## src/rtl/udt_rx_parser.sv

```systemverilog
// udt_rx_parser: splits the UDP receive stream into UDT data payload and control descriptors.
// Statistics counters are built only when the UDT_RX_STATS_EN macro is defined.
module udt_rx_parser #(
    parameter logic [15:0] PORT   = 16'd10086,
    parameter int          STAT_W = 16
) (
    input  logic              udp_clk,
    input  logic              udp_aresetn,
    input  logic              udp_rx_tvalid,
    output logic              udp_rx_tready,
    input  logic [63:0]       udp_rx_tdata,
    input  logic [7:0]        udp_rx_tkeep,
    input  logic              udp_rx_tlast,
    input  logic [31:0]       udp_rx_ip_src,
    input  logic [15:0]       udp_rx_port_src,
    input  logic [15:0]       udp_rx_port_dest,
    output logic              udt_rx_data_tvalid,
    input  logic              udt_rx_data_tready,
    output logic [63:0]       udt_rx_data_tdata,
    output logic [7:0]        udt_rx_data_tkeep,
    output logic              udt_rx_data_tlast,
    output logic [30:0]       udt_rx_data_seq,
    output logic              udt_rx_ctrl_valid,
    input  logic              udt_rx_ctrl_ready,
    output logic [14:0]       udt_rx_ctrl_type,
    output logic [15:0]       udt_rx_ctrl_ext,
    output logic [63:0]       udt_rx_ctrl_body,
    output logic [31:0]       udt_rx_hdr_w1,
    output logic [31:0]       udt_rx_hdr_ts,
    output logic [31:0]       udt_rx_hdr_sock,
    output logic [31:0]       udt_rx_peer_ip,
    output logic [15:0]       udt_rx_peer_port,
    output logic [STAT_W-1:0] stat_data_pkts,
    output logic [STAT_W-1:0] stat_ctrl_pkts,
    output logic [STAT_W-1:0] stat_drop_port,
    output logic [STAT_W-1:0] stat_drop_runt
);

    typedef enum logic [2:0] {
        S_IDLE,
        S_HDR1,
        S_DATA,
        S_CBODY,
        S_COUT,
        S_DROP
    } state_t;

    state_t      state_q;
    logic        run_q;
    logic        ctrlPend_q;
    logic [31:0] word0_q;
    logic [31:0] word1_q;
    logic [31:0] ts_q;
    logic [31:0] sock_q;
    logic [31:0] peerIp_q;
    logic [15:0] peerPort_q;
    logic [63:0] body_q;
    logic        ctrlValid_q;
    logic        dataValid_q;
    logic [63:0] dataData_q;
    logic [7:0]  dataKeep_q;
    logic        dataLast_q;

    logic        inReady;
    logic        inAcc;
    logic        portMatch;
    logic [31:0] beatWordA;
    logic [31:0] beatWordB;
    logic [63:0] bodyMasked;

    always_comb begin
        beatWordA  = {udp_rx_tdata[7:0],   udp_rx_tdata[15:8],
                      udp_rx_tdata[23:16], udp_rx_tdata[31:24]};
        beatWordB  = {udp_rx_tdata[39:32], udp_rx_tdata[47:40],
                      udp_rx_tdata[55:48], udp_rx_tdata[63:56]};
        bodyMasked = '0;
        for (int i = 0; i < 8; i++) begin
            bodyMasked[8*i +: 8] = udp_rx_tkeep[i] ? udp_rx_tdata[8*i +: 8] : 8'h00;
        end
    end

    // In DATA, stop accepting once the packet's last beat sits in the output register,
    // so the next packet's beat 0 is only taken after the tlast handshake.
    always_comb begin
        inReady = 1'b0;
        case (state_q)
            S_IDLE, S_HDR1, S_CBODY, S_DROP: inReady = 1'b1;
            S_DATA:  inReady = (!dataValid_q || udt_rx_data_tready) && !(dataValid_q && dataLast_q);
            default: inReady = 1'b0;
        endcase
        inReady = inReady && run_q;
    end

    assign portMatch     = (udp_rx_port_dest == PORT);
    assign inAcc         = udp_rx_tvalid && inReady;
    assign udp_rx_tready = inReady;

    always_ff @(posedge udp_clk or negedge udp_aresetn) begin
        if (!udp_aresetn) begin
            state_q     <= S_IDLE;
            run_q       <= 1'b0;
            ctrlPend_q  <= 1'b0;
            word0_q     <= '0;
            word1_q     <= '0;
            ts_q        <= '0;
            sock_q      <= '0;
            peerIp_q    <= '0;
            peerPort_q  <= '0;
            body_q      <= '0;
            ctrlValid_q <= 1'b0;
            dataValid_q <= 1'b0;
            dataData_q  <= '0;
            dataKeep_q  <= '0;
            dataLast_q  <= 1'b0;
        end else begin
            run_q <= 1'b1;
            case (state_q)
                S_IDLE: begin
                    if (inAcc) begin
                        word0_q    <= beatWordA;
                        word1_q    <= beatWordB;
                        peerIp_q   <= udp_rx_ip_src;
                        peerPort_q <= udp_rx_port_src;
                        ctrlPend_q <= 1'b0;
                        if (!portMatch) begin
                            state_q <= udp_rx_tlast ? S_IDLE : S_DROP;
                        end else if (!udp_rx_tlast) begin
                            state_q <= S_HDR1;
                        end
                    end
                end
                S_HDR1: begin
                    if (inAcc) begin
                        ts_q   <= beatWordA;
                        sock_q <= beatWordB;
                        if (udp_rx_tlast) begin
                            if (udp_rx_tkeep == 8'hFF && word0_q[31]) begin
                                body_q      <= '0;
                                ctrlValid_q <= 1'b1;
                                state_q     <= S_COUT;
                            end else begin
                                state_q <= S_IDLE;
                            end
                        end else begin
                            state_q <= word0_q[31] ? S_CBODY : S_DATA;
                        end
                    end
                end
                S_DATA: begin
                    if (inAcc) begin
                        dataData_q  <= udp_rx_tdata;
                        dataKeep_q  <= udp_rx_tkeep;
                        dataLast_q  <= udp_rx_tlast;
                        dataValid_q <= 1'b1;
                    end else if (udt_rx_data_tready) begin
                        dataValid_q <= 1'b0;
                    end
                    if (dataValid_q && dataLast_q && udt_rx_data_tready) begin
                        state_q <= S_IDLE;
                    end
                end
                S_CBODY: begin
                    if (inAcc) begin
                        body_q <= bodyMasked;
                        if (udp_rx_tlast) begin
                            ctrlValid_q <= 1'b1;
                            state_q     <= S_COUT;
                        end else begin
                            ctrlPend_q <= 1'b1;
                            state_q    <= S_DROP;
                        end
                    end
                end
                S_COUT: begin
                    if (udt_rx_ctrl_ready) begin
                        ctrlValid_q <= 1'b0;
                        state_q     <= S_IDLE;
                    end
                end
                S_DROP: begin
                    // A long control packet parks here until its tail is gone, then emits.
                    if (inAcc && udp_rx_tlast) begin
                        if (ctrlPend_q) begin
                            ctrlPend_q  <= 1'b0;
                            ctrlValid_q <= 1'b1;
                            state_q     <= S_COUT;
                        end else begin
                            state_q <= S_IDLE;
                        end
                    end
                end
                default: state_q <= S_IDLE;
            endcase
        end
    end

    assign udt_rx_data_tvalid = dataValid_q;
    assign udt_rx_data_tdata  = dataData_q;
    assign udt_rx_data_tkeep  = dataKeep_q;
    assign udt_rx_data_tlast  = dataLast_q;
    assign udt_rx_data_seq    = word0_q[30:0];
    assign udt_rx_ctrl_valid  = ctrlValid_q;
    assign udt_rx_ctrl_type   = word0_q[30:16];
    assign udt_rx_ctrl_ext    = word0_q[15:0];
    assign udt_rx_ctrl_body   = body_q;
    assign udt_rx_hdr_w1      = word1_q;
    assign udt_rx_hdr_ts      = ts_q;
    assign udt_rx_hdr_sock    = sock_q;
    assign udt_rx_peer_ip     = peerIp_q;
    assign udt_rx_peer_port   = peerPort_q;

`ifdef UDT_RX_STATS_EN
    logic [STAT_W-1:0] statData_q;
    logic [STAT_W-1:0] statCtrl_q;
    logic [STAT_W-1:0] statPort_q;
    logic [STAT_W-1:0] statRunt_q;
    logic              incData;
    logic              incCtrl;
    logic              incPort;
    logic              incRunt;

    function automatic logic [STAT_W-1:0] satInc(input logic [STAT_W-1:0] v);
        return (&v) ? v : v + {{(STAT_W-1){1'b0}}, 1'b1};
    endfunction

    always_comb begin
        incPort = (state_q == S_IDLE) && inAcc && !portMatch;
        incRunt = inAcc && udp_rx_tlast &&
                  (((state_q == S_IDLE) && portMatch) ||
                   ((state_q == S_HDR1) && (udp_rx_tkeep != 8'hFF || !word0_q[31])));
        incData = (state_q == S_DATA) && dataValid_q && dataLast_q && udt_rx_data_tready;
        incCtrl = (state_q == S_COUT) && udt_rx_ctrl_ready;
    end

    always_ff @(posedge udp_clk or negedge udp_aresetn) begin
        if (!udp_aresetn) begin
            statData_q <= '0;
            statCtrl_q <= '0;
            statPort_q <= '0;
            statRunt_q <= '0;
        end else begin
            if (incData) statData_q <= satInc(statData_q);
            if (incCtrl) statCtrl_q <= satInc(statCtrl_q);
            if (incPort) statPort_q <= satInc(statPort_q);
            if (incRunt) statRunt_q <= satInc(statRunt_q);
        end
    end

    assign stat_data_pkts = statData_q;
    assign stat_ctrl_pkts = statCtrl_q;
    assign stat_drop_port = statPort_q;
    assign stat_drop_runt = statRunt_q;
`else
    assign stat_data_pkts = '0;
    assign stat_ctrl_pkts = '0;
    assign stat_drop_port = '0;
    assign stat_drop_runt = '0;
`endif

endmodule

```

## config.mk

```make
export PLATFORM = ihp-sg13g2
export DESIGN_NAME = udt_rx_parser
export DESIGN_NICKNAME = d
export VERILOG_FILES = /design/src/rtl/udt_rx_parser.sv
export SDC_FILE = /design/constraint.sdc
export NUM_CORES = 1
export LEC_CHECK = 0
export BUFFER_PORTS_ARGS = -buffer_cell sg13g2_buf_4
export CELL_PAD_IN_SITES_DETAIL_PLACEMENT = 1
export CELL_PAD_IN_SITES_GLOBAL_PLACEMENT = 2
export CORE_MARGIN = 24
export CORE_UTILIZATION = 32
export CTS_BUF_LIST = sg13g2_buf_4
export CTS_CLUSTER_SIZE = 8
export DETAILED_ROUTE_END_ITERATION = 10
export PLACE_DENSITY = 0.85
export SYNTH_ARGS = -nofsm -noshare
export SYNTH_HDL_FRONTEND = slang
export SYNTH_SLANG_ARGS = --single-unit
```

## constraint.sdc

```tcl
create_clock -name udp_clk -period 1.05 [get_ports udp_clk]
set_input_delay 0.1575 -clock udp_clk [delete_from_list [all_inputs] [get_ports udp_clk]]
set_output_delay 0.1575 -clock udp_clk [all_outputs]
set_load 0.01 [all_outputs]
```

Word level (Yosys, flattened, before mapping):

Index checks and enable logic that the tools add are counted.

* word-level logic and storage cells: 103
* register bits: 320
* output and inout bits: 410

* multiplexer cells: 45
* eq/ne operators: 19
* reduce and logical (&&, ||, !) cells: 24

Operators with widths (number)
* 2-to-1 mux 64 bit: 4
* case mux 64 bit (2 select lines): 1
* 2-to-1 mux 8 bit: 8
* 2-to-1 mux 3 bit: 12
* inequality test 2 bit (second input constant): 11
* case mux 3 bit (6 select lines): 1
* equality test 16 x 14 -> 1 bit (second input constant): 1
* 2-to-1 mux 1 bit: 16
* AND reduction 5 bit: 2
* AND reduction 9 bit: 1
* equality test 8 bit (second input constant): 1
* AND reduction 2 bit: 4
* logical AND 1 bit: 7
* AND reduction 7 bit: 1
* equality test 3 x 2 -> 1 bit (second input constant): 2
* equality test 3 bit (second input constant): 2
* case mux 1 bit (4 select lines): 1
* nonzero test 2 bit: 2
* nonzero test 4 bit: 1
* OR reduction 4 bit: 1
* equality test 3 x 1 -> 1 bit (second input constant): 1
* zero test 3 bit: 1
* inequality test 3 bit (second input constant): 1
* case mux 1 bit (3 select lines): 1
* other kinds (4): 5

Logic depth before layout (Yosys ltp):

Gate-level depths: netlist (run 1).

* depth after elaboration: 9
* mapped depth: 9
* gate-level depth less buffers: 5

Worst setup path after synthesis (run 1):

OpenSTA, ideal clock, no wires.

* kind: register to register
* start point: reg state_q[2]
* end point: reg dataData_q[16] (netlist: udt_rx_data_tdata[16])
* cell stages (with the launch flop): 9
* path buffers: 4
* data arrival time: 940 ps
* required time: 932 ps
* setup slack: -8 ps
* period minus slack after synthesis: 1058 ps
* setup time: 118 ps
* cell sequence: dfrbpq_1 > buf_8 > nand2b_2 > nor2_2 > nand4_1 > buf_4 > buf_16 > buf_16 > mux2_1

* cells in the longest elaborated chain, start to end: 6
* elaborated cells between the ends (all ways): 10
* those cells by class: 4 x eq/ne; 1 x mux; 5 x reduce/logical

RTL lines
* start: declaration: RTL line 48 `state_t state_q;`
* start signal: assignment: RTL line 126 `state_q <= udp_rx_tlast ? S_IDLE : S_DROP;`
* start signal: assignment: RTL line 145 `state_q <= word0_q[31] ? S_CBODY : S_DATA;`
* equality test 3 x 1 -> 1 bit, or another cell as far along: RTL line 86 `case (state_q)`
* OR reduction 4 bit: RTL line 86
* case mux 1 bit (2 select lines): RTL line 86
* logical AND 1 bit: RTL line 91 `inReady = inReady && run_q;`
* logical AND 1 bit: RTL line 95 `assign inAcc = udp_rx_tvalid && inReady;`
* AND reduction 2 bit (no source line) (*)
* end signal: assignment: RTL line 151 `dataData_q <= udp_rx_tdata;`
* end: declaration: RTL line 60 `logic [63:0] dataData_q;`

Mark *: on every way between the ends. The rest lies on a longest branch, timed or not.
A chain may end at the register's enable or synchronous reset.

Worst setup path in the final report (run 1):

* start point: reg state_q[1]
* end point: out udp_rx_tready

* cells in the longest elaborated chain, start to end: 4
* elaborated cells between the ends (all ways): 8
* those cells by class: 4 x eq/ne; 1 x mux; 3 x reduce/logical

RTL lines
* equality test 3 x 1 -> 1 bit, or another cell as far along: RTL line 86
* OR reduction 4 bit: RTL line 86
* case mux 1 bit (2 select lines) (*): RTL line 86
* logical AND 1 bit (*): RTL line 91
* end: declaration: RTL line 10 `output logic udp_rx_tready,`

Marks and branches as above.

==> impl_results.md, run 1 <==
- Num ports: between 500 and 600
- Die X: ~330 um
- Clock share of power: between 10% and 20%
- Nets: 1,895
- Critical path endpoint category: primary output
- Initial core utilization: 32.36%
- Synth cell types: 30
- Pint: 34,570 uW
- # clock sinks: between 300 and 400
- HP Start: udp_rx_tlast
- Hold Crit Class: in -> reg
- CTS root buf: buf_4
- Post-DRT Antenna Nets: 0
- Die area: approximately 110,000 um2
- Status: finished, violations left
- Min cycle time layout: 1326 ps
- Clock transition at the registers of the reported paths: 40 ps
- CP startpoint kind: flip-flop
- Static leakage: approximately 2.7 uW
- Clock Tree Buf Depth: 3
- Area delta synth->final: 49.79%
- Vias in the first global route: ~11,000
- Register area: 15,680 um2
- TNS Setup: -44,860 ps
- Total number of vias: 9,890
- Peak Freq: 754.0 MHz
- Hold endpoint: state_q[2]
- Post-route insts no fill: 1,784
- Max rail drop VDD: 12,060 uV
- Area contributors post-synth: dfrbpq_1 (63%), mux2_1 (23%), buf_1 (3.7%)
- Clock Latency Late Sink: approximately 450 ps
- CTS tree: done
- Reg-to-Reg End: udt_rx_peer_ip[8]
- Synth warn: 1
- Post-Layout Inst Area: 37,300 um2
- Avg Inst Size Synth: 25.86 um2
- First-pass GRT wire length: 103,700 um
- Worst slew pin tran: ~300 ps
- Pins over their slew limit: 0
- Share of post-route cells with drive strength above 1: 41.20%
- Worst reg-to-reg setup slack: -210 ps
- Net Switching: between 10,000 and 15,000 uW
- Fin crit share: 126.3%
- Well Taps: 0
- WL final: around 75,000 um
- Area occupied by multi-input gates: just over 7000 um2
- 1st-iter DRT viols: 395
- Max-slew headroom: 87.74%
- Core area: approximately 77,000 um2
- Vias/cell: 5.544
- Initial antenna violation count: 0
- H-tree depth: 4
- Largest net degree at the start of global routing: 17
- Placer Congestion: a little over 0.6
- Hold Vio Cnt, Final: 0
- Crit-path max FO: 4
- Setup clock skew after layout: between 20 and 25 ps
- # port buffers: 487
- Total CTS buffers: 75
- CP Class: reg -> out
- Worst Setup Slack, final: -276.2 ps
- Xor-xnor portion of the synthesized cell area: 0%
- Fill cells: roughly 4,600
- Overall Power: about 45,000 uW
- Chip height: approximately 330 um
- Area share of the largest cell type after synthesis: a little over three fifths
- Top cells by instance count after synthesis: dfrbpq_1 (320), mux2_1 (312), buf_1 (126)
- RSZ-0062 raised after global routing: yes
- Register area share after synthesis: 62.96%
- Mapped Cells: roughly 960
- Worst EP required: slightly below 900 ps
- Max-fanout violation count: 1
- Overflow after GRT: 0
- Post-synthesis compound-gate area fraction: less than 1%
- Detail Placement HPWL: 56,800 um
- Pre-Repair DR Iteration Count: 5
- All-layer global routing usage: between 8 and 9%
- Placed Cells: approximately 1,500
- Power density of the placed cells: between 1000 and 1500 nW/um2
- Cell count of the worst reg-to-reg path: 11
- Ys flop type: dfrbpq_1
- Failing checks: fanout limit, setup timing
- Simple-gate portion of the synthesized area: between 4 and 5%
- Reg2reg start: state_q[1]
- Count leader, synth: dfrbpq_1
- Combinational Power Share: between 30% and 40%
- Cell area after synthesis: 24,900 um2
- Rows: between 70 and 80
- Switch share: about a quarter
- Mux contribution to synthesized area: between 20% and 30%
- Largest family of logic cells by synthesized area: multiplexers
- Synthesized flop and latch total: 320
- # setup viols final: ~320
- Max Cap Viol: 0
- CP arrival: between 1000 and 1500 ps
- Seq pwr share: between 50% and 60%
- Drt wl/cell: roughly 42 um
- DP Area: around 33,000 um2
- Worst Hold Depth: 3
- Area leader, netlist: dfrbpq_1
- DRC: 0
- Number of diodes: 0
## power by group through the flow
stage | registers [uW] | clock network, uW | logic, uW
6_report | 24500 | 6090 | 14600
5_1_grt | 24900 | 6750 | 15500
4_1_cts | 24400 | 6170 | 14100
3_5_place_dp | 24600 | 0 | 13400
3_3_place_gp | 24500 | 0 | 13200
2_1_floorplan | 24700 | 0 | 4930
## state kept, by name (all words and copies together) (netlist names), 3 cells and up
name	count
udt_rx_peer_ip	32
udt_rx_hdr_w1	32
udt_rx_peer_port	16
word0_q	32
udt_rx_data_tdata	64
udt_rx_hdr_ts	32
udt_rx_hdr_sock	32
state_q	3
udt_rx_ctrl_body	64
udt_rx_data_tkeep	8
## per-stage QoR
stage          hold slack (ps)  setup slack, ps  util, %
6_report                 52.50           -276.2    48.46
5_1_grt                  5.503           -398.0    48.46
4_1_cts                  13.33           -310.9    47.75
3_5_place_dp             300.1           -432.6    42.74
3_3_place_gp             292.2           -442.1    42.73
2_1_floorplan            240.0            3.576        -
## logic make-up (layout without fill, tap and decap cells)
group | Yosys count | after routing
buf+inv | 182 | 940
mux | 312 | 312
other cells | 2 | 65
simple gates | 128 | 128
compound gates | 19 | 19
flops | 320 | 320
## layer usage
| layer | wire, um | part of all wire, % | up-vias | global-route usage, % |
|---|---|---|---|---|
| Metal1 | - | - | 4992 | - |
| Metal2 | 41000 | 55 | 4803 | 22.19 |
| Metal3 | 32640 | 44 | 95 | 14.13 |
| Metal4 | 1014 | 1.4 | 0 | 0.05565 |
| Metal5 | 0 | 0 | - | 0 |
## cell usage in the layout, fill, tap and decap left out, types with 6 or more instances in the layout
master	count
nand4_1	6
mux2_1	312
buf_1	83
inv_1	22
buf_4	590
dfrbpq_1	317
nand2_1	11
and2_1	71
tielo	64
buf_8	49
o21ai_1	9
inv_2	8
dlygate4sd3_1	124
buf_2	34
nor2_1	8
buf_16	26
## critical path, stage by stage, from the launching register on
cell and delay [ps]:
dfrbpq_2 230, inv_4 40, buf_8 70, buf_8 70, or2_1 110, a21oi_2 80
nor2_2 40, buf_8 80
## cell type report
class                   instances  share of cell area, %
flip-flops and latches        320                  42.05
repair buffers                825                  33.94
multi-input cells             459                  19.00
clock buffers                  81                  3.153
tie cells                      65                  1.265
clock inverters                27                 0.4768
inverters                       7                 0.1168
## timing repair
action / 4_1_cts / 5_1_grt
resized for setup: 48 / 43
setup buffers: 10 / 19
pin swaps: 27 / 41
hold buffers: 124 / 0
setup endpoints to repair: 314 / 334
hold endpoints to repair: 317 / 0
## worst max-delay path by stage
stage / from / end / slack (ps) / depth (start not counted)
3_5_place_dp: udp_rx_tkeep[1] / udt_rx_ctrl_body[41] / -430 / 9
6_report: state_q[1] / udp_rx_tready / -280 / 7
2_1_floorplan: state_q[2] / udt_rx_data_tdata[16] / 4 / 8
3_3_place_gp: udp_rx_tkeep[1] / udt_rx_ctrl_body[45] / -440 / 9
4_1_cts: state_q[1] / udp_rx_tready / -310 / 7
5_1_grt: state_q[1] / udp_rx_tready / -400 / 7
No activity file was read; power rests on OpenSTA's default activity.
==> run 2, diff against run 1 <==
--- a/config.mk
+++ b/config.mk
@@ -6,11 +6,13 @@
 export NUM_CORES = 1
 export LEC_CHECK = 0
 export BUFFER_PORTS_ARGS = -buffer_cell sg13g2_buf_4
+export CAP_MARGIN = 20
 export CELL_PAD_IN_SITES_DETAIL_PLACEMENT = 1
 export CELL_PAD_IN_SITES_GLOBAL_PLACEMENT = 2
 export CORE_MARGIN = 24
 export CORE_UTILIZATION = 32
 export CTS_BUF_LIST = sg13g2_buf_4
+export CTS_CLUSTER_DIAMETER = 50
 export CTS_CLUSTER_SIZE = 8
 export DETAILED_ROUTE_END_ITERATION = 10
 export PLACE_DENSITY = 0.85
==> constraint.sdc (replaced) <==
create_clock -name udp_clk -period 1.05 [get_ports udp_clk]
set_input_delay 0.1575 -clock udp_clk [delete_from_list [all_inputs] [get_ports udp_clk]]
set_output_delay 0.1575 -clock udp_clk [all_outputs]
set_load 0.02 [all_outputs]
==> impl_results.md, run 2 (synthesis results as in run 1) <==
- Die area: about 110,000 um2
- Fin crit share: 123.0%
- Power density of the placed cells: ~1300 nW/um2
- DRC: 0
- Overflow after GRT: 0
- Number of diodes: 0
- Critical path endpoint category: primary output
- Crit-path max FO: 4
- # setup viols final: 317
- Num ports: 552
- CP startpoint kind: flip-flop
- # port buffers: about 490
- Final core occ: between 40% and 50%
- Initial antenna violation count: 0
- Placed Cells: 1,525
- HP Start: udt_rx_data_tready
- Overall Power: 46,820 uW
- Peak Freq: between 700 and 800 MHz
- CP arrival: 1130 ps
- Setup clock skew after layout: around 27 ps
- H-tree depth: 3
- Commonest non-fill, non-tap cell in the layout: buf_4
- Cell count of the worst reg-to-reg path: 10
- Vias/cell: around 5.5
- Max-slew headroom: approximately 87%
- Clock Tree Buf Depth: 3
- Initial core utilization: 32.36%
- Vias in the first global route: between 10,000 and 15,000
- Min cycle time layout: 1292 ps
- Rows: 73
- All-layer global routing usage: slightly below 9%
- Clock transition at the registers of the reported paths: 50 ps
- Drt wl/cell: 41.89 um
- Total CTS buffers: 63
- Pre-Repair DR Iteration Count: 4
- First-pass GRT wire length: ~100,000 um
- Placer Congestion: between 0.6 and 0.7
- Reg2reg start: state_q[2]
- Hold Crit Class: in -> reg
- Max Cap Viol: 0
- Detail Placement HPWL: 56,800 um
- Worst slew pin tran: about 320 ps
- Reg-to-Reg End: udt_rx_ctrl_body[48]
- Total number of vias: 9,718
- Share of post-route cells with drive strength above 1: between 40% and 50%
- Max rail drop VDD: ~13,000 uV
- RSZ-0062 raised after global routing: yes
- Worst Hold Depth: 5
- Status: finished, violations left
- Die X: about 330 um
- Chip height: roughly 330 um
- Worst EP required: ~890 ps
- Hold endpoint: udt_rx_data_tvalid
- CTS root buf: buf_4
- Area delta synth->final: 49.85%
- Largest net degree at the start of global routing: 9
- CTS tree: done
- Worst reg-to-reg setup slack: -210 ps
- Hold Vio Cnt, Final: 0
- Nets: approximately 1,900
- # clock sinks: 320
- Failing checks: setup timing
- Post-route insts no fill: ~1,800
- Max-fanout violation count: 0
- Core area: approximately 77,000 um2
- Clock Latency Late Sink: 430 ps
- Worst Setup Slack, final: -241.9 ps
- Pre-CTS setup slack: -432.6 ps
- WL final: between 70,000 and 80,000 um
- Well Taps: 0
- Pins over their slew limit: 0
- Post-DRT Antenna Nets: 0
- 1st-iter DRT viols: 397
- Most frequent cells in the layout: buf_4 (571), mux2_1 (312), dfrbpq_1 (311)
- CP Class: reg -> out
- Static leakage: around 2.7 uW
## run 2: critical path: stages (launching register included)
cell and delay, ps:
dfrbpq_2 220, inv_4 40, buf_8 70, buf_8 70, or2_1 110, a21oi_2 80, nor2_2 40, buf_8 80
## run 2: metrics by stage
step	cell area (um2)	hold WS [ps]	setup TNS [ps]
after CTS	36700	0.4926	-37950
after detailed placement	32890	300.1	-59080
after global routing	37310	4.785	-68510
after floorplan	25360	240.0	0
after global placement	32880	292.2	-48710
final	37310	57.31	-45500
## run 2: how the worst max path moves through the flow
stage,start,to,cells after the start
3_5_place_dp,udp_rx_tkeep[1],udt_rx_ctrl_body[41],9
4_1_cts,state_q[1],udp_rx_tready,7
6_report,state_q[1],udp_rx_tready,7
2_1_floorplan,state_q[2],udt_rx_data_tdata[16],8
3_3_place_gp,udp_rx_tkeep[1],udt_rx_ctrl_body[45],9
5_1_grt,state_q[1],udp_rx_tready,7
## run 2: repair_timing
item	CTS	global route
gates resized for setup	55	57
endpoints found under the setup margin	313	330
pin swaps	32	42
gates cloned	0	0
hold endpoints to repair	314	3
setup buffers	17	8
hold buffers	120	2
## run 2: layout make-up
| cell class | count | area [um2] |
|---|---|---|
| clock buffers | 65 | 943.5 |
| clock inverters | 35 | 346.6 |
| fillers | 4620 | 39640 |
| inverters | 7 | 43.55 |
| multi-input cells | 459 | 7078 |
| flip-flops and latches | 320 | 15690 |
| tie cells | 65 | 471.7 |
| repair buffers | 818 | 12740 |
## run 2: report_power, final
group | internal (uW) | switching [uW]
Clock | 2560 | 3310
Combinational | 9140 | 7320
Sequential | 22600 | 1920
## run 2: layer usage
layer / vias to the layer above / global-route usage [%] / wire (um)
Metal1: 4962 / - / -
Metal3: 67 / 13.77 / 32010
Metal4: 0 / 0.09540 / 891
Metal2: 4689 / 22.21 / 41200
Metal5: - / 0 / 0
==> run 3, diff against run 2 <==
--- a/config.mk
+++ b/config.mk
@@ -16,6 +16,7 @@
 export CTS_CLUSTER_SIZE = 8
 export DETAILED_ROUTE_END_ITERATION = 10
 export PLACE_DENSITY = 0.85
+export SKIP_CTS_REPAIR_TIMING = 1
 export SYNTH_ARGS = -nofsm -noshare
 export SYNTH_HDL_FRONTEND = slang
 export SYNTH_SLANG_ARGS = --single-unit
==> impl_results.md, run 3 (synthesis results as in run 1) <==
- Area occupied by multi-input gates: just over 7000 um2
- Crit path top cell by count: buf_8
- Post-DRT Antenna Nets: 0
- All-layer global routing usage: 8.064%
- First-pass GRT wire length: 94,720 um
- Area delta synth->final: 47.34%
- Placer Congestion: 0.6112
- Status: finished, violations left
- Most frequent cells in the layout: buf_4 (584), dfrbpq_1 (318), mux2_1 (312)
- # port buffers: approximately 500
- Hold Crit Class: in -> reg
- Number of diodes: 0
- # clock sinks: between 300 and 400
- H-tree depth: 3
- Initial antenna violation count: 0
- CP arrival: 1140 ps
- Max Cap Viol: 0
- DRC: 0
- Commonest non-fill, non-tap cell in the layout: buf_4
- Num ports: 552
- # setup viols final: between 300 and 400
- Worst slew pin tran: about 330 ps
- Vias/cell: between 5 and 6
- Detail Placement HPWL: between 50,000 and 60,000 um
- Crit-path max FO: 5
- CP Buf/Inv Count: 4
- CTS tree: done
- Worst path cell trace: inv_4, buf_8, buf_8, or2_1, a21oi_2, nor2_2, buf_8
- Chip height: approximately 330 um
- Hold Vio Cnt, Final: 0
- Largest stage delay, worst path: 230 ps
- Largest net degree at the start of global routing: 9
- Initial core utilization: roughly 32%
- Post-route insts no fill: ~1,800
- Pins over their slew limit: 0
- Static leakage: between 2 and 3 uW
- Pre-CTS setup slack: -432.6 ps
- Fin crit share: 123.6%
- Setup clock skew after layout: approximately 27 ps
- Fill cells: 4,665
- Max-fanout violation count: 0
- Drt wl/cell: 41.27 um
- Die X: 326.9 um
- WL final: roughly 73,000 um
- Die area: 106,900 um2
- Vias in the first global route: around 10,000
- Max rail drop VDD: between 15,000 and 20,000 uV
- Register area: between 15,000 and 20,000 um2
- Total CTS buffers: 63
- Min cycle time layout: 1298 ps
- RSZ-0062 raised after global routing: yes
- CTS root buf: buf_4
- CP Class: reg -> out
- TNS Setup: -22,380 ps
- Overflow after GRT: 0
- Clock transition at the registers of the reported paths: roughly 40 ps
- Rows: 73
- Pre-Repair DR Iteration Count: 4
- Placed Cells: between 1,500 and 2,000
- Failing checks: setup timing
- Worst Setup Slack, final: -248.3 ps
- Well Taps: 0
- Max-slew headroom: 86.79%
- CP startpoint kind: flip-flop
- 1st-iter DRT viols: 352
- Clock Latency Late Sink: 440 ps
- Share of post-route cells with drive strength above 1: between 40% and 50%
- Total number of vias: about 9,800
- Peak Freq: roughly 770 MHz
- Critical path endpoint category: primary output
- Core area: ~77,000 um2
- CP top delay family: buffers and inverters
- Nets: approximately 1,900
- Worst EP required: slightly below 900 ps
- Power density of the placed cells: 1263 nW/um2
- Clock Tree Buf Depth: 3
- Critical path's slowest cell: dfrbpq_2
-- run 3: changes by cell type in the layout (fill, tap and decap cells not counted), moves of 3 or more --
cell and change:
nand2_1 +3, buf_8 -18, buf_16 -10, dfrbpq_2 -7, nand2_2 -3, dfrbpq_1 +7, buf_4 +13, buf_1 +13
-- run 3: routing by layer --
| metal | track usage [%] | routed length (um) |
|---|---|---|
| Metal3 | 13.39 | 32040 |
| Metal4 | 0.09540 | 603 |
| Metal5 | 0 | 3 |
| Metal2 | 19.35 | 40230 |
-- run 3: cell type report --
cell class / instances / area share [%]
Timing Repair Buffer: 815 / 33.09
Clock buffer: 65 / 2.572
Clock inverter: 35 / 0.9446
Sequential cell: 320 / 42.74
Multi-Input combinational cell: 459 / 19.25
Tie cell: 65 / 1.286
Inverter: 7 / 0.1187
-- run 3: per-stage QoR --
step | total power, uW | hold WS, ps | instance area (um2) | util [%]
2_1_floorplan | 31480 | 240.0 | 25360 | -
3_3_place_gp | 39520 | 292.2 | 32880 | 42.73
3_5_place_dp | 39810 | 300.1 | 32890 | 42.74
4_1_cts | 45570 | -128.6 | 34180 | 44.42
5_1_grt | 48110 | 27.69 | 36690 | 47.67
6_report | 46320 | 63.30 | 36690 | 47.67
-- run 3: worst reg2reg max path, stage delays in order (launching register included) --
cell      delay [ps]
dfrbpq_2         220
buf_1             70
nand2b_2         120
buf_8            100
nor2_2            70
buf_8            100
and2_2           120
buf_8             90
and2_1            90
mux2_1            90
-- run 3: path summary, 6_finish.rpt --
kind                                   startpoint                    end  slack [ps]  depth (start not counted)
max in group asynchronous             udp_aresetn  udt_rx_data_tdata[30]         240                          5
min in group asynchronous             udp_aresetn       udt_rx_hdr_w1[5]         110                          3
worst min register to register  udt_rx_ctrl_valid      udt_rx_ctrl_valid         310                          2
worst max-delay path                   state_q[1]          udp_rx_tready        -250                          7
worst max register to register         state_q[2]   udt_rx_ctrl_body[46]        -140                          9
worst min-delay path            udt_rx_ctrl_ready      udt_rx_ctrl_valid          60                          5
-- run 3: power by group --
part | switching (uW) | internal, uW
Combinational | 7200 | 8790
Clock | 3330 | 2560
Sequential | 1900 | 22500
Total | 12400 | 33900
